<file path="src/rtl/au_cmp6_pkg.sv">
// Shared types and helpers for the pipelined six-condition comparator.
//   calc_cw      : chunk width, ceil(width / stages)
//   stage_state_t: per-stage state {vld, tc, d, g}; tc is carried for debug visibility only
//   cond_t       : the six condition outputs {lt, gt, eq, le, ge, ne}
//   derive_cond  : decodes the six conditions from the decided/greater flags
package au_cmp6_pkg;

    function automatic int unsigned calc_cw(input int unsigned width, input int unsigned stages);
        return (width + stages - 1) / stages;
    endfunction

    typedef struct packed {
        logic vld;
        logic tc;
        logic d;
        logic g;
    } stage_state_t;

    typedef struct packed {
        logic lt;
        logic gt;
        logic eq;
        logic le;
        logic ge;
        logic ne;
    } cond_t;

    function automatic cond_t derive_cond(input logic d, input logic g);
        cond_t c;
        c.gt = d & g;
        c.lt = d & ~g;
        c.eq = ~d;
        c.ge = ~c.lt;
        c.le = ~c.gt;
        c.ne = d;
        return c;
    endfunction

endpackage

</file>
<file path="src/rtl/au_cmp6_pipe_if.sv">
// Operand/result bundle of au_cmp6_pipe.
//   master: drives en, in_vld, tc, a, b; receives out_vld and lt/gt/eq/le/ge/ne
//   slave : the comparator side
interface au_cmp6_pipe_if #(
    parameter int unsigned WIDTH = 32
);
    logic             en;
    logic             in_vld;
    logic             tc;
    logic [WIDTH-1:0] a;
    logic [WIDTH-1:0] b;
    logic             out_vld;
    logic             lt;
    logic             gt;
    logic             eq;
    logic             le;
    logic             ge;
    logic             ne;

    modport master (
        output en, in_vld, tc, a, b,
        input  out_vld, lt, gt, eq, le, ge, ne
    );

    modport slave (
        input  en, in_vld, tc, a, b,
        output out_vld, lt, gt, eq, le, ge, ne
    );
endinterface

</file>
<file path="src/rtl/au_cmp6_stage.sv">
// One pipeline stage of au_cmp6_pipe: compares chunk IDX (MSB chunk is IDX 0) unless an earlier
// stage already decided, and registers the state plus the operand bits still to be compared.
//   clk, rst_n   : clock, asynchronous active-low reset
//   en           : clock enable, 0 holds every register
//   st_in/st_out : stage state {vld, tc, d, g} in / registered out
//   a_in/b_in    : padded operands entering this stage
//   a_out/b_out  : registered operands, chunks already consumed cleared to zero
module au_cmp6_stage
    import au_cmp6_pkg::*;
#(
    parameter int unsigned CW     = 8,
    parameter int unsigned STAGES = 4,
    parameter int unsigned IDX    = 0
) (
    input  logic                 clk,
    input  logic                 rst_n,
    input  logic                 en,
    input  stage_state_t         st_in,
    input  logic [STAGES*CW-1:0] a_in,
    input  logic [STAGES*CW-1:0] b_in,
    output stage_state_t         st_out,
    output logic [STAGES*CW-1:0] a_out,
    output logic [STAGES*CW-1:0] b_out
);
    localparam int unsigned PW = STAGES * CW;
    localparam int unsigned Lo = (STAGES - IDX - 1) * CW;
    // Only the bits below this chunk travel on; the rest are constant zero and trim away.
    localparam logic [PW-1:0] KeepMask = (Lo == 0) ? '0 : ({PW{1'b1}} >> (PW - Lo));

    logic [CW-1:0] chunk_a;
    logic [CW-1:0] chunk_b;
    stage_state_t  st_d;
    stage_state_t  st_q;
    logic [PW-1:0] a_q;
    logic [PW-1:0] b_q;

    assign chunk_a = a_in[Lo +: CW];
    assign chunk_b = b_in[Lo +: CW];

    always_comb begin
        st_d = st_in;
        if (!st_in.d) begin
            if (chunk_a > chunk_b) begin
                st_d.d = 1'b1;
                st_d.g = 1'b1;
            end else if (chunk_a < chunk_b) begin
                st_d.d = 1'b1;
                st_d.g = 1'b0;
            end else begin
                st_d.d = 1'b0;
                st_d.g = 1'b0;
            end
        end
    end

    always_ff @(posedge clk or negedge rst_n) begin
        if (!rst_n) begin
            st_q <= '0;
            a_q  <= '0;
            b_q  <= '0;
        end else if (en) begin
            st_q <= st_d;
            a_q  <= a_in & KeepMask;
            b_q  <= b_in & KeepMask;
        end
    end

    assign st_out = st_q;
    assign a_out  = a_q;
    assign b_out  = b_q;
endmodule

</file>
<file path="src/rtl/au_cmp6_pipe.sv">
// Pipelined WIDTH-bit comparator, unsigned or two's complement per transaction, resolving
// MSB chunk first over STAGES register stages. Latency STAGES enabled cycles, one result per
// enabled cycle.
//   clk, rst_n : clock, asynchronous active-low reset
//   bus        : au_cmp6_pipe_if.slave (en, in_vld, tc, a, b -> out_vld, lt/gt/eq/le/ge/ne)
// Build option AU_CMP6_PIPE_HOLD_EN: when defined, the condition outputs keep the last valid
// result while out_vld=0; otherwise they read 0 whenever out_vld=0.
module au_cmp6_pipe
    import au_cmp6_pkg::*;
#(
    parameter int unsigned WIDTH  = 32,
    parameter int unsigned STAGES = 4
) (
    input logic           clk,
    input logic           rst_n,
    au_cmp6_pipe_if.slave bus
);
    localparam int unsigned CW = calc_cw(WIDTH, STAGES);
    localparam int unsigned PW = STAGES * CW;

    if (WIDTH < 1) begin : g_bad_width
        $fatal(1, "au_cmp6_pipe: WIDTH must be at least 1");
    end
    if (STAGES < 1 || STAGES > WIDTH) begin : g_bad_stages
        $fatal(1, "au_cmp6_pipe: STAGES must lie in 1..WIDTH");
    end

    logic [WIDTH-1:0] msb_flip;
    logic [WIDTH-1:0] a_map;
    logic [WIDTH-1:0] b_map;
    stage_state_t     st  [STAGES+1];
    logic [PW-1:0]    a_p [STAGES+1];
    logic [PW-1:0]    b_p [STAGES+1];
    cond_t            cond_now;
    cond_t            cond_out;

    // Inverting the sign bit maps two's-complement order onto unsigned order.
    assign msb_flip = WIDTH'(bus.tc) << (WIDTH - 1);
    assign a_map    = bus.a ^ msb_flip;
    assign b_map    = bus.b ^ msb_flip;

    // Zero pad lands in the top chunk, equal for both operands.
    assign a_p[0] = PW'(a_map);
    assign b_p[0] = PW'(b_map);
    assign st[0]  = '{vld: bus.in_vld, tc: bus.tc, d: 1'b0, g: 1'b0};

    for (genvar i = 0; i < STAGES; i++) begin : g_stage
        au_cmp6_stage #(
            .CW     (CW),
            .STAGES (STAGES),
            .IDX    (i)
        ) u_stage (
            .clk    (clk),
            .rst_n  (rst_n),
            .en     (bus.en),
            .st_in  (st[i]),
            .a_in   (a_p[i]),
            .b_in   (b_p[i]),
            .st_out (st[i+1]),
            .a_out  (a_p[i+1]),
            .b_out  (b_p[i+1])
        );
    end

    assign cond_now = derive_cond(st[STAGES].d, st[STAGES].g);

`ifdef AU_CMP6_PIPE_HOLD_EN
    cond_t hold_q;

    // Captures each valid result as it is presented, so a bubble shows the last one.
    always_ff @(posedge clk or negedge rst_n) begin
        if (!rst_n) begin
            hold_q <= '0;
        end else if (bus.en && st[STAGES].vld) begin
            hold_q <= cond_now;
        end
    end

    assign cond_out = st[STAGES].vld ? cond_now : hold_q;
`else
    assign cond_out = st[STAGES].vld ? cond_now : '0;
`endif

    assign bus.out_vld = st[STAGES].vld;
    assign bus.lt      = cond_out.lt;
    assign bus.gt      = cond_out.gt;
    assign bus.eq      = cond_out.eq;
    assign bus.le      = cond_out.le;
    assign bus.ge      = cond_out.ge;
    assign bus.ne      = cond_out.ne;
endmodule

</file>
<file path="src/flat_wrapper.sv">
// flat-port wrapper written by rule: the top's interface ports become plain ports
module au_cmp6_pipe_flat import au_cmp6_pkg::*;
#(
    parameter int unsigned WIDTH  = 32,
    parameter int unsigned STAGES = 4
)
  (clk, rst_n, bus_en, bus_in_vld, bus_tc, bus_a, bus_b, bus_out_vld, bus_lt, bus_gt, bus_eq, bus_le, bus_ge, bus_ne);
  au_cmp6_pipe_if #(.WIDTH(WIDTH)) bus_i ();
  input logic clk;
  input logic rst_n;
  input wire logic [$bits(bus_i.en)-1:0] bus_en;
  input wire logic [$bits(bus_i.in_vld)-1:0] bus_in_vld;
  input wire logic [$bits(bus_i.tc)-1:0] bus_tc;
  input wire logic [$bits(bus_i.a)-1:0] bus_a;
  input wire logic [$bits(bus_i.b)-1:0] bus_b;
  output wire logic [$bits(bus_i.out_vld)-1:0] bus_out_vld;
  output wire logic [$bits(bus_i.lt)-1:0] bus_lt;
  output wire logic [$bits(bus_i.gt)-1:0] bus_gt;
  output wire logic [$bits(bus_i.eq)-1:0] bus_eq;
  output wire logic [$bits(bus_i.le)-1:0] bus_le;
  output wire logic [$bits(bus_i.ge)-1:0] bus_ge;
  output wire logic [$bits(bus_i.ne)-1:0] bus_ne;
  assign bus_i.en = bus_en;
  assign bus_i.in_vld = bus_in_vld;
  assign bus_i.tc = bus_tc;
  assign bus_i.a = bus_a;
  assign bus_i.b = bus_b;
  assign bus_out_vld = bus_i.out_vld;
  assign bus_lt = bus_i.lt;
  assign bus_gt = bus_i.gt;
  assign bus_eq = bus_i.eq;
  assign bus_le = bus_i.le;
  assign bus_ge = bus_i.ge;
  assign bus_ne = bus_i.ne;
  au_cmp6_pipe #(.WIDTH(WIDTH), .STAGES(STAGES)) u_core (.clk(clk), .rst_n(rst_n), .bus(bus_i));
endmodule
</file>
<file path="config.mk">
export PLATFORM = asap7
export DESIGN_NAME = au_cmp6_pipe_flat
export DESIGN_NICKNAME = d
export VERILOG_FILES = /design/src/rtl/au_cmp6_pkg.sv /design/src/rtl/au_cmp6_pipe_if.sv /design/src/rtl/au_cmp6_stage.sv /design/src/rtl/au_cmp6_pipe.sv /design/src/flat_wrapper.sv
export SDC_FILE = /design/constraint.sdc
export NUM_CORES = 1
export LEC_CHECK = 0
export BUFFER_PORTS_ARGS = -buffer_cell BUFx4_ASAP7_75t_R
export CAP_MARGIN = 20
export CORE_MARGIN = 1.5
export CORE_UTILIZATION = 30
export CORNER = TC
export DETAILED_ROUTE_END_ITERATION = 8
export SYNTH_ARGS = -nofsm -noshare
export SYNTH_HDL_FRONTEND = slang
export SYNTH_SLANG_ARGS = --single-unit
</file>
<file path="constraint.sdc">
# times in ps, capacitances in fF
create_clock -name clk -period 470 [get_ports clk]
set_input_delay 47 -clock clk [delete_from_list [all_inputs] [get_ports clk]]
set_output_delay 47 -clock clk [all_outputs]
set_load 1 [all_outputs]
</file>
* After elaboration in Yosys (flattened, before gate mapping)
Index checks and enable logic that the tools add are counted.
Storage, ports and cells: register bits 108, bits in latches 0, bits in writable memories 0, memory bits (read-only) 0, bits of input ports 69, logic and storage cells 46, memories kept 0
Operators by class: $add $sub $neg 0, $mul 0, div/mod/pow operators 0, $lt $le $gt $ge 8, eq/ne operators 0, shift-type cells 0, multiplexer cells 12, bitwise gates (word level) 8, reductions and logical operators 0
Operator list (number):
- 32-bit bitwise XOR | 2
- 8-bit > comparator | 4
- 8-bit < comparator | 4
- 2-bit 2-to-1 mux | 11
- 6-bit 2-to-1 mux | 1
- 1-bit inverter | 4
- 1-bit AND | 2

* Longest topological paths before layout
Gate-level depths: netlist of the first run.
depth after elaboration 4, depth in mapped cells 6, depth with buffers taken out 6

* Hierarchy
A second synthesis of the first run with hierarchy kept.
Second synthesis, totals: cells, all modules 800, area total of the unflattened synthesis 97.511 sq um
By module, submodules not included:
- au_cmp6_stage at u_core.g_stage[0].u_stage | times used 1, cells an instance 275, area each 37.019 sq um
- au_cmp6_stage at u_core.g_stage[1].u_stage | times used 1, cells an instance 223, area each 28.329 sq um
- au_cmp6_stage at u_core.g_stage[2].u_stage | times used 1, cells an instance 172, area each 19.712 sq um
- au_cmp6_stage at u_core.g_stage[3].u_stage | times used 1, cells an instance 119, area each 11.329 sq um
- au_cmp6_pipe | times used 1, cells an instance 11, area each 1.123 sq um

* Worst setup path after synthesis of the first run
OpenSTA, ideal clock, no wires.
path kind register to register, from register u_core.g_stage[0].u_stage.b_q[22], to register u_core.g_stage[1].u_stage.st_q, in the netlist u_core.g_stage[1].u_stage.st_out[0], arrival 227.1 ps, setup slack 223.9 ps, cell stages (with the launch flop) 7, buffers on the path 0, clock period less this slack 246.1 ps, cell sequence DFFASRHQNx1 -> XNOR2x1 -> OA211x2 -> OA211x2 -> NAND2x1 -> AND3x1 -> AO21x1
On the way: longest elaborated chain between the ends 3
RTL lines:
- start, declared | RTL line au_cmp6_stage.sv:35 | logic [PW-1:0] b_q;
- start signal, assigned | RTL line au_cmp6_stage.sv:64 | b_q <= b_in & KeepMask;
- 8-bit > comparator | RTL line au_cmp6_stage.sv:43 | if (chunk_a > chunk_b) begin
- 2-bit 2-to-1 mux | RTL line au_cmp6_stage.sv:43
- 2-bit 2-to-1 mux | RTL line au_cmp6_stage.sv:42 | if (!st_in.d) begin
- end signal, assigned | RTL line au_cmp6_stage.sv:62 | st_q <= st_d;
- end, declared | RTL line au_cmp6_stage.sv:33 | stage_state_t st_q;
No other way between the ends. A chain may end at the register's enable or synchronous reset.

* Worst setup path in the final report of the first run
from register u_core.g_stage[3].u_stage.st_q, in the netlist u_core.g_stage[3].u_stage.st_out[1], to output port bus_lt
On the way: longest elaborated chain between the ends 2
RTL lines:
- start, declared | RTL line au_cmp6_stage.sv:33
- start signal, assigned | RTL line au_cmp6_stage.sv:62
- 1-bit AND | RTL line au_cmp6_pkg.sv:31 | c.lt = d & ~g;
- 6-bit 2-to-1 mux | RTL line au_cmp6_pipe.sv:81 | assign cond_out = st[STAGES].vld ? cond_now : '0;
- end, declared | RTL line flat_wrapper.sv:17 | output wire logic [$bits(bus_i.lt)-1:0] bus_lt;
No other way between the ends.

==> out/metrics.cfg, run 1 <==
[synth]
synthDistinctLibCells = 27
synth-async-reset-ratio_pct = 100
synth.most_common_cell = DFFASRHQNx1
yosysTopAreaCell = DFFASRHQNx1
ys_seq_elements = 108
netlist_area_um2 = 77.3
synth-seq-area-share_pct = 53.0
synthFlopType = DFFASRHQNx1
post_synth.cell_area_avg_um2 = 0.155
ys_warn_count = 1
synth_top_area_share_pct = 53.0
netlist_instances = 497
synth_common_cells = 108 x DFFASRHQNx1, 55 x INVx1, 54 x AO21x1
synth_top_cells_by_area = DFFASRHQNx1 53%, AO21x1 6.1%, OA21x2 5.2%

[place]
dpl.hpwl_um = 916
gp_congestion = 0.515
io_buffers = 75

[hold_path]
holdCritPathClass = in2async

[critical_path]
worstSetupPathType = reg2out
crit_path_end_kind = output pin
cp.arrival_ps = 227
crit_required_ps = 423
start_kind = register
path_max_fanout = 6

[finish]
fill_cells = 1253
multiInputGateArea_um2 = 32.2
final_core_util_pct = 38.5
layout-drive-gt1-share_pct = 34.8
nNetsFinal = 779
syn_to_final_growth_pct = 24.7
final-seq-area_um2 = 40.9
diodes = 0

[power]
p_per_area_nw_per_um2 = 5950
ir_drop_mv = 1.78
p_leak_nw = 60.5

[die]
num_io_pins = 76
initial_core_util_pct = 30.9
row_count = 58
die_height_um = 19.0
dieArea_um2 = 363
die_width_um = 19.0
fp.coreArea_um2 = 250

[cts]
clk_latency_ps = 68
cts_buffers = 9
clk_path_buf_depth = 2
path_clk_slew_ps = 30
cts.sinks = 108
cts_tree = done
h-tree-depth = 3
cts.repair.resized = 0
root_buffer = BUFx4

[sta]
hold_viol_final = 0
drv_slew = 0
timing.fmax_mhz = 3660
rsz0062_at_grt = no
max-slew-margin-rel_pct = 23.5
tightestPinTransition_ps = 245
period_needed_ps = 274
clock-skew-final_ps = 4.85
tns_ps = 0
finalSetupViolCount = 0
finalCritPeriodShare_pct = 58.2

[drt]
drcViolationCount = 0
drt_iter0_markers = 102
viasPerCell = 5.82
wirelength_um = 1310
dr.pass1.iters = 4
antenna_violating_nets_post_route = 0
wire_per_inst_um = 1.57
vias = 4833

[run]
max-cap-violations = 0

[global_routing]
grt_pass1_vias = 4440
grt_pass1_wl_um = 2140
grt_usage_pct = 4.43
grt_start_max_net_pins = 173
grt_overflow = 0

[run_status]
outcome = finished, final reports clean

[where the power goes]
| group | switching (mW) | internal, mW | total, mW |
|---|---|---|---|
| logic | 0.0619 | 0.0842 | 0.146 |
| clock network | 0.0906 | 0.0558 | 0.146 |
| registers | 0.0251 | 0.256 | 0.281 |
| total | 0.178 | 0.396 | 0.573 |
[repair_timing]
action                                 CTS  global route
endpoints found under the hold margin   24            16
setup buffers                            0             0
hold buffers                            24            16
[final cells by class]
class                   count  share of cell area (%)
repair buffers            118                    11.4
flip-flops and latches    108                    42.5
multi-input cells         310                    33.4
tie cells                 108                    4.90
clock inverters             5                   0.424
clock buffers              11                    1.35
well taps                 116                    3.51
inverters                  55                    2.51
[cell usage in the layout (no fill, tap or decap)]
| cell type | synthesis | routed |
|---|---|---|
| AND2x2 | 33 | 33 |
| TIEHIx1 | 1 | 108 |
| BUFx4 | 0 | 83 |
| DFFASRHQNx1 | 108 | 108 |
| INVx2 | 0 | 1 |
| BUFx10 | 0 | 2 |
| BUFx3 | 0 | 2 |
| NAND2x1 | 45 | 45 |
| AOI21x1 | 19 | 19 |
| OA211x2 | 12 | 12 |
| NOR2x1 | 41 | 41 |
| AO22x1 | 4 | 4 |
| OR2x2 | 1 | 1 |
| AND3x1 | 2 | 2 |
| BUFx5 | 0 | 1 |
| OA222x2 | 1 | 1 |
| BUFx2 | 23 | 40 |
| INVx4 | 0 | 1 |
| AND4x1 | 2 | 2 |
| AND5x1 | 2 | 2 |
| AO221x1 | 4 | 4 |
| AOI22x1 | 5 | 5 |
| AO32x1 | 2 | 2 |
| OAI22x1 | 1 | 1 |
| OR3x1 | 6 | 6 |
| INVx1 | 55 | 54 |
| XNOR2x2 | 21 | 21 |
| OA21x2 | 39 | 39 |
| BUFx8 | 0 | 1 |
| INVx3 | 0 | 3 |
| OAI21x1 | 3 | 3 |
| AND5x2 | 1 | 1 |
| INVx5 | 0 | 1 |
| XNOR2x1 | 6 | 6 |
| MAJx2 | 6 | 6 |
| AO21x1 | 54 | 54 |
[state kept, by name, indices dropped and copies added (netlist names)]
| signal | count |
|---|---|
| u_core.g_stage.u_stage.a_out | 48 |
| u_core.g_stage.u_stage.b_out | 48 |
| u_core.g_stage.u_stage.st_out | 12 |
[critical path: stages (launching register included)]
cell,delay (ps)
DFFASRHQNx1,84
NOR2x1,25
AND2x2,24
BUFx4,25
[per-stage QoR]
stage	hold WS (ps)	power, mW	area, µm²	instances	worst slack, ps
2_1_floorplan	25.8	0.393	81.9	604	224
3_3_place_gp	57.5	0.429	91.7	775	200
3_5_place_dp	58.1	0.429	91.7	775	199
4_1_cts	0.0493	0.575	95.2	815	194
5_1_grt	7.64	0.595	96.3	831	185
6_report	7.12	0.573	96.3	831	196
[logic make-up after synthesis]
kind of cell	Yosys count	synth area share [%]
compound gates	144	19.5
simple gates	133	15.4
flops	108	53.0
buf+inv	78	5.28
xor+xnor	27	5.72
fa+ha+maj	6	1.02
other cells	1	0.0566
[layer usage]
metal | track usage, % | wire, µm | share of wire [%]
M2 | 10.5 | 547 | 42
M3 | 8.17 | 615 | 47
M4 | 1.59 | 94 | 7.2
M5 | 1.61 | 50 | 3.8
M6 | 0 | 0 | 0
M7 | 0 | 0 | 0
[final timing paths]
check                                               startpoint  slack [ps]                                  end  cells past startpoint
max                        u_core.g_stage[3].u_stage.st_out[1]         196                               bus_lt                      3
max reg2reg                 u_core.g_stage[2].u_stage.b_out[7]         211  u_core.g_stage[3].u_stage.st_out[0]                      6
min                                                      rst_n           7   u_core.g_stage[0].u_stage.b_out[4]                      1
max in group asynchronous                                rst_n         351  u_core.g_stage[0].u_stage.a_out[19]                      2
min in group clk                                     bus_a[20]          16  u_core.g_stage[0].u_stage.a_out[20]                      3
min reg2reg                u_core.g_stage[1].u_stage.st_out[3]          56  u_core.g_stage[1].u_stage.st_out[3]                      1
Power figures use the tool's default switching activity.
==> run 2: changes to the inputs <==
Clock period 470 ps to 279 ps, I/O delays scaled along.
==> run 2 against run 1 <==
  * Register-to-register slack worse by 190 ps
  * Sequential power is 68% higher
  * Critical path depth is 3 higher
  * Die area stayed put
  * Sequential share of layout area is 1.9 points lower
  * Non-clock buffer count is 58 higher
  * First-iteration DRC count is 82% higher
  * Via count is 5.4% higher
  * Total power is 71% higher
  * Flip-flop and latch count stayed put
  * Largest power group unchanged
==> out/metrics.cfg, run 2 (same netlist as run 1, synthesis figures left out) <==
[cts]
cts_tree = done
cts_buffers = 9  ; unchanged
cts.sinks = 108  ; unchanged
path_clk_slew_ps = 31  ; about the same
root_buffer = BUFx4
clk_latency_ps = 68  ; about the same
clk_path_buf_depth = 2  ; unchanged
cts.repair.resized = 0  ; unchanged
h-tree-depth = 3  ; unchanged

[sta]
tightestPinTransition_ps = 195  ; -49.3 ps
rsz0062_at_grt = no
period_needed_ps = 259
finalCritPeriodShare_pct = 92.8
hold_viol_final = 0  ; unchanged
hold_slack_ps = 8.42  ; +1.30 ps
drv_slew = 0  ; unchanged
clock-skew-final_ps = 5.09  ; +0.241 ps
max-slew-margin-rel_pct = 38.9  ; +15 points
timing.fmax_mhz = 3860
finalWorstSetupSlack_ps = 20.2  ; -176 ps
finalSetupViolCount = 0  ; unchanged
tns_ps = 0  ; unchanged

[global_routing]
grt_usage_pct = 4.70  ; +0.26 points
grt_overflow = 0  ; unchanged
grt_pass1_vias = 4844  ; +9.1%
grt_pass1_wl_um = 2280  ; +6.8%
grt_start_max_net_pins = 74  ; -57%

[drt]
viasPerCell = 5.74  ; -1.4%
wirelength_um = 1370  ; +4.4%
drt_iter0_markers = 186  ; +82%
vias = 5093  ; +5.4%
dr.pass1.iters = 3  ; -1
antenna_violating_nets_post_route = 0  ; unchanged
wire_per_inst_um = 1.54  ; -2.3%
drcViolationCount = 0  ; unchanged

[critical_path]
worstSetupPathType = reg2reg
crit_required_ps = 330  ; -93 ps
path_max_fanout = 3  ; -3
crit_path_end_kind = register
cp.arrival_ps = 309  ; +83 ps
start_kind = register

[hold_path]
holdCritPathClass = in2reg

[place]
gp_congestion = 0.525  ; +1.9%
pre_cts_slack_ps = 26.2  ; -173 ps
io_buffers = 75  ; unchanged
postPlaceCellArea_um2 = 92.3  ; +0.60%
dpl.hpwl_um = 975  ; +6.4%

[finish]
final_cell_area_um2 = 101  ; +4.8%
nNetsFinal = 837  ; +7.4%
diodes = 0  ; unchanged
syn_to_final_growth_pct = 30.6
layout_common_cells = 108 x DFFASRHQNx1, 108 x TIEHIx1, 93 x BUFx2, 83 x BUFx4
layout-drive-gt1-share_pct = 39.6  ; +4.8 points

[die]
initial_core_util_pct = 30.9  ; unchanged
die_width_um = 19.0  ; unchanged
row_count = 58  ; unchanged
dieArea_um2 = 363  ; unchanged
die_height_um = 19.0  ; unchanged
fp.coreArea_um2 = 250  ; unchanged
num_io_pins = 76  ; unchanged

[run_status]
outcome = finished, final reports clean

[power]
p_leak_nw = 64.8  ; +7.1%
p_total_mw = 0.980  ; +71%
p_per_area_nw_per_um2 = 9710  ; +63%
ir_drop_mv = 2.77  ; +56%

[run]
max-cap-violations = 0  ; unchanged

run 2: cell count changes in the layout (fill, tap and decap cells not counted):
cell          change
BUFx6f            +4
BUFx2            +53
BUFx10            -1
BUFx3             +2
CKINVDCx5p33      +1
INVx3             -2
run 2: metal layers:
| metal | up-vias | global-route usage (%) | routed length, µm | share of wire (%) |
|---|---|---|---|---|
| M5 | 0 | 2.02 | 62 | 4.5 |
| M2 | 2813 | 10.8 | 570 | 42 |
| M7 | - | 0 | 0 | 0 |
| M3 | 181 | 8.82 | 643 | 47 |
| M1 | 2049 | - | - | - |
| M4 | 50 | 1.45 | 89 | 6.5 |
| M6 | 0 | 0 | 0 | 0 |
run 2: final timing paths:
kind	from	end	slack [ps]	depth (start not counted)
min	bus_en	u_core.g_stage[0].u_stage.st_out[1]	8	4
max reg2reg	u_core.g_stage[0].u_stage.b_out[22]	u_core.g_stage[1].u_stage.st_out[0]	20	6
min reg2reg	u_core.g_stage[1].u_stage.st_out[3]	u_core.g_stage[1].u_stage.st_out[3]	56	1
max	u_core.g_stage[0].u_stage.b_out[22]	u_core.g_stage[1].u_stage.st_out[0]	20	6
min in group asynchronous	rst_n	u_core.g_stage[1].u_stage.st_out[1]	12	4
max in group asynchronous	rst_n	u_core.g_stage[2].u_stage.a_out[1]	179	4
run 2: repair_timing:
item | 4_1_cts | 5_1_grt
hold endpoints to repair | 91 | 1
setup buffers | 0 | 0
hold buffers | 92 | 1
run 2: area by class of cell:
class | count | area (µm²)
clock buffer | 11 | 1.30
inverter | 55 | 2.42
clock inverter | 4 | 0.583
timing repair buffer | 176 | 15.4
tie | 108 | 4.72
fill | 1237 | 149
tap | 116 | 3.38
sequential | 108 | 40.9
multi-input combinational | 310 | 32.2
run 2: worst max-delay path: stages (launching register included):
cell         delay, ps
DFFASRHQNx1         77
XNOR2x1             28
OA211x2             39
OA211x2             38
NAND2x1             16
AND3x1              25
AO21x1              19
run 2: per-stage QoR:
stage          instances  util (%)
3_3_place_gp         780      36.9
2_1_floorplan        604         -
6_report             888      40.3
3_5_place_dp         780      36.9
4_1_cts              887      40.3
5_1_grt              888      40.3
run 2: report_power, final:
part | switching, mW | internal, mW
Combinational | 0.107 | 0.152
Sequential | 0.0428 | 0.430
Clock | 0.153 | 0.0938
Total | 0.304 | 0.676
==> run 3: changes to the inputs <==
Settings changed: TNS_END_PERCENT set to 100.
Clock period 279 ps to 330 ps, I/O delays scaled along.
==> run 3 against run 2 <==
  * Global-route usage about the same
  * Critical path depth is the same
  * Combinational power fell by 18%
  * Largest power group unchanged
  * Highest routed layer unchanged
==> out/metrics.cfg, run 3 (same netlist as run 1, synthesis figures left out) <==
[cts]
clk_latency_ps = 68  ; about the same
path_clk_slew_ps = 31  ; about the same
cts_tree = done
cts_buffers = 9  ; unchanged
root_buffer = BUFx4
clk_path_buf_depth = 2  ; unchanged
h-tree-depth = 3  ; unchanged
cts.repair.resized = 0  ; unchanged
hold_buffers = 45  ; -51%
postCtsSetupRepairBufs = 0  ; unchanged
cts.sinks = 108  ; unchanged

[power]
p_leak_nw = 62.2  ; -4.1%
ir_drop_mv = 2.02  ; -27%
p_total_mw = 0.817  ; -17%
p_per_area_nw_per_um2 = 8330  ; -14%

[drt]
dr.pass1.iters = 4  ; +1
vias = 4967  ; -2.5%
drt_iter0_markers = 114  ; -39%
antenna_violating_nets_post_route = 0  ; unchanged
drcViolationCount = 0  ; unchanged
viasPerCell = 5.83  ; +1.6%
wirelength_um = 1350  ; -1.4%
wire_per_inst_um = 1.58  ; +2.8%

[critical_path]
crit_chain = XNOR2x1 > OA211x2 > OA211x2 > NAND2x1 > AND3x1 > AO21x1
worstSetupPathType = reg2reg
crit_path_end_kind = register
cp_slowest_cell = DFFASRHQNx1
critPathTopFamily = compound AO/OA/AOI/OAI gates
r2r_cells = 6  ; unchanged
crit_required_ps = 379  ; +49 ps
r2r-start = u_core.g_stage[0].u_stage.b_out[22]
cp.depth = 6  ; unchanged
start_kind = register
critPathMaxStageDelay_ps = 77  ; about the same
worst-path-buf-inv = 0  ; unchanged
cp-startpoint = u_core.g_stage[0].u_stage.b_out[22]
rr_endpoint = u_core.g_stage[1].u_stage.st_out[0]
path_max_fanout = 3  ; unchanged
crit_path_frequent_cell = OA211x2
r2r_slack_ps = 68  ; +47 ps
cp.arrival_ps = 311  ; +2 ps

[hold_path]
min-delay-start = bus_a[2]
holdPathEnd = u_core.g_stage[0].u_stage.a_out[2]
hold_depth = 3  ; -1
holdCritPathClass = in2reg

[place]
gp_congestion = 0.507  ; -3.4%
io_buffers = 75  ; unchanged
dpl.hpwl_um = 971  ; -0.47%

[die]
die_height_um = 19.0  ; unchanged
num_io_pins = 76  ; unchanged
die_width_um = 19.0  ; unchanged
dieArea_um2 = 363  ; unchanged
fp.coreArea_um2 = 250  ; unchanged
initial_core_util_pct = 30.9  ; unchanged
row_count = 58  ; unchanged

[finish]
diodes = 0  ; unchanged
layout_common_cells = 108 x DFFASRHQNx1, 108 x TIEHIx1, 83 x BUFx4, 59 x BUFx2
nNetsFinal = 800  ; -4.4%
syn_to_final_growth_pct = 26.8
final_core_util_pct = 39.1  ; -1.2 points
fill_cells = 1235  ; -0.16%
layout-drive-gt1-share_pct = 36.7  ; -3.0 points

[sta]
clock-skew-final_ps = 6.45  ; +1.35 ps
tns_ps = 0  ; unchanged
drv_slew = 0  ; unchanged
tightestPinTransition_ps = 138  ; -58.0 ps
period_needed_ps = 262  ; +3.61 ps
rsz0062_at_grt = no
max-slew-margin-rel_pct = 57.0  ; +18 points
hold_viol_final = 0  ; unchanged
finalSetupViolCount = 0  ; unchanged
timing.fmax_mhz = 3810  ; -1.4%
finalCritPeriodShare_pct = 79.5  ; -13 points

[global_routing]
grt_overflow = 0  ; unchanged
grt_pass1_vias = 4694  ; -3.1%
grt_start_max_net_pins = 56  ; -24%
grt_pass1_wl_um = 2230  ; -2.2%
grt_usage_pct = 4.65  ; -0.050 points

[run_status]
outcome = finished, final reports clean

[run]
max-cap-violations = 0  ; unchanged

run 3: changes by cell type in the layout (fill, tap and decap cells not counted), sizes merged:
cell	previous run	this run
CKINVDC	1	0
BUF	187	152
run 3: through the flow:
stage | area (µm²) | instances | hold slack [ps] | worst slack, ps
6_report | 98.0 | 852 | 4.50 | 67.6
4_1_cts | 97.1 | 840 | 0.111 | 65.6
3_3_place_gp | 92.2 | 779 | 57.5 | 75.4
3_5_place_dp | 92.2 | 779 | 57.4 | 72.7
2_1_floorplan | 81.9 | 604 | 11.8 | 83.9
5_1_grt | 98.0 | 852 | 0.0603 | 56.0
run 3: area by class of cell:
type	instances	area [µm²]	share of cell area, %
Tie cell	108	4.72	4.82
Inverter	55	2.42	2.47
Timing Repair Buffer	139	12.7	12.9
Sequential cell	108	40.9	41.8
Clock inverter	3	0.248	0.253
Tap cell	116	3.38	3.45
Clock buffer	13	1.41	1.44
Multi-Input combinational cell	310	32.2	32.9
run 3: worst max-delay path by stage:
stage	slack [ps]	endpoint
after floorplan	84	u_core.g_stage[1].u_stage.st_out[0]
after global placement	75	u_core.g_stage[2].u_stage.b_out[2]
after detailed placement	73	u_core.g_stage[2].u_stage.b_out[3]
after CTS	66	bus_lt
after global routing	56	bus_lt
final	68	u_core.g_stage[1].u_stage.st_out[0]
run 3: power by group:
part | switching, mW | total, mW | internal, mW
registers | 0.0358 | 0.400 | 0.364
clock network | 0.124 | 0.204 | 0.0800
logic | 0.0898 | 0.212 | 0.123
total | 0.250 | 0.817 | 0.567
run 3: routing by layer:
layer	wire length [µm]	vias to the layer above	track usage, %	part of all wire, %
M4	78	53	1.48	5.8
M1	-	1973	-	-
M7	0	-	0	0
M2	568	2792	10.8	42
M6	0	0	0	0
M5	65	0	2.04	4.8
M3	634	149	8.59	47
run 3: worst min-delay path, stage by stage:
cell and delay, ps:
BUFx2 15, BUFx4 24, AO21x1 19
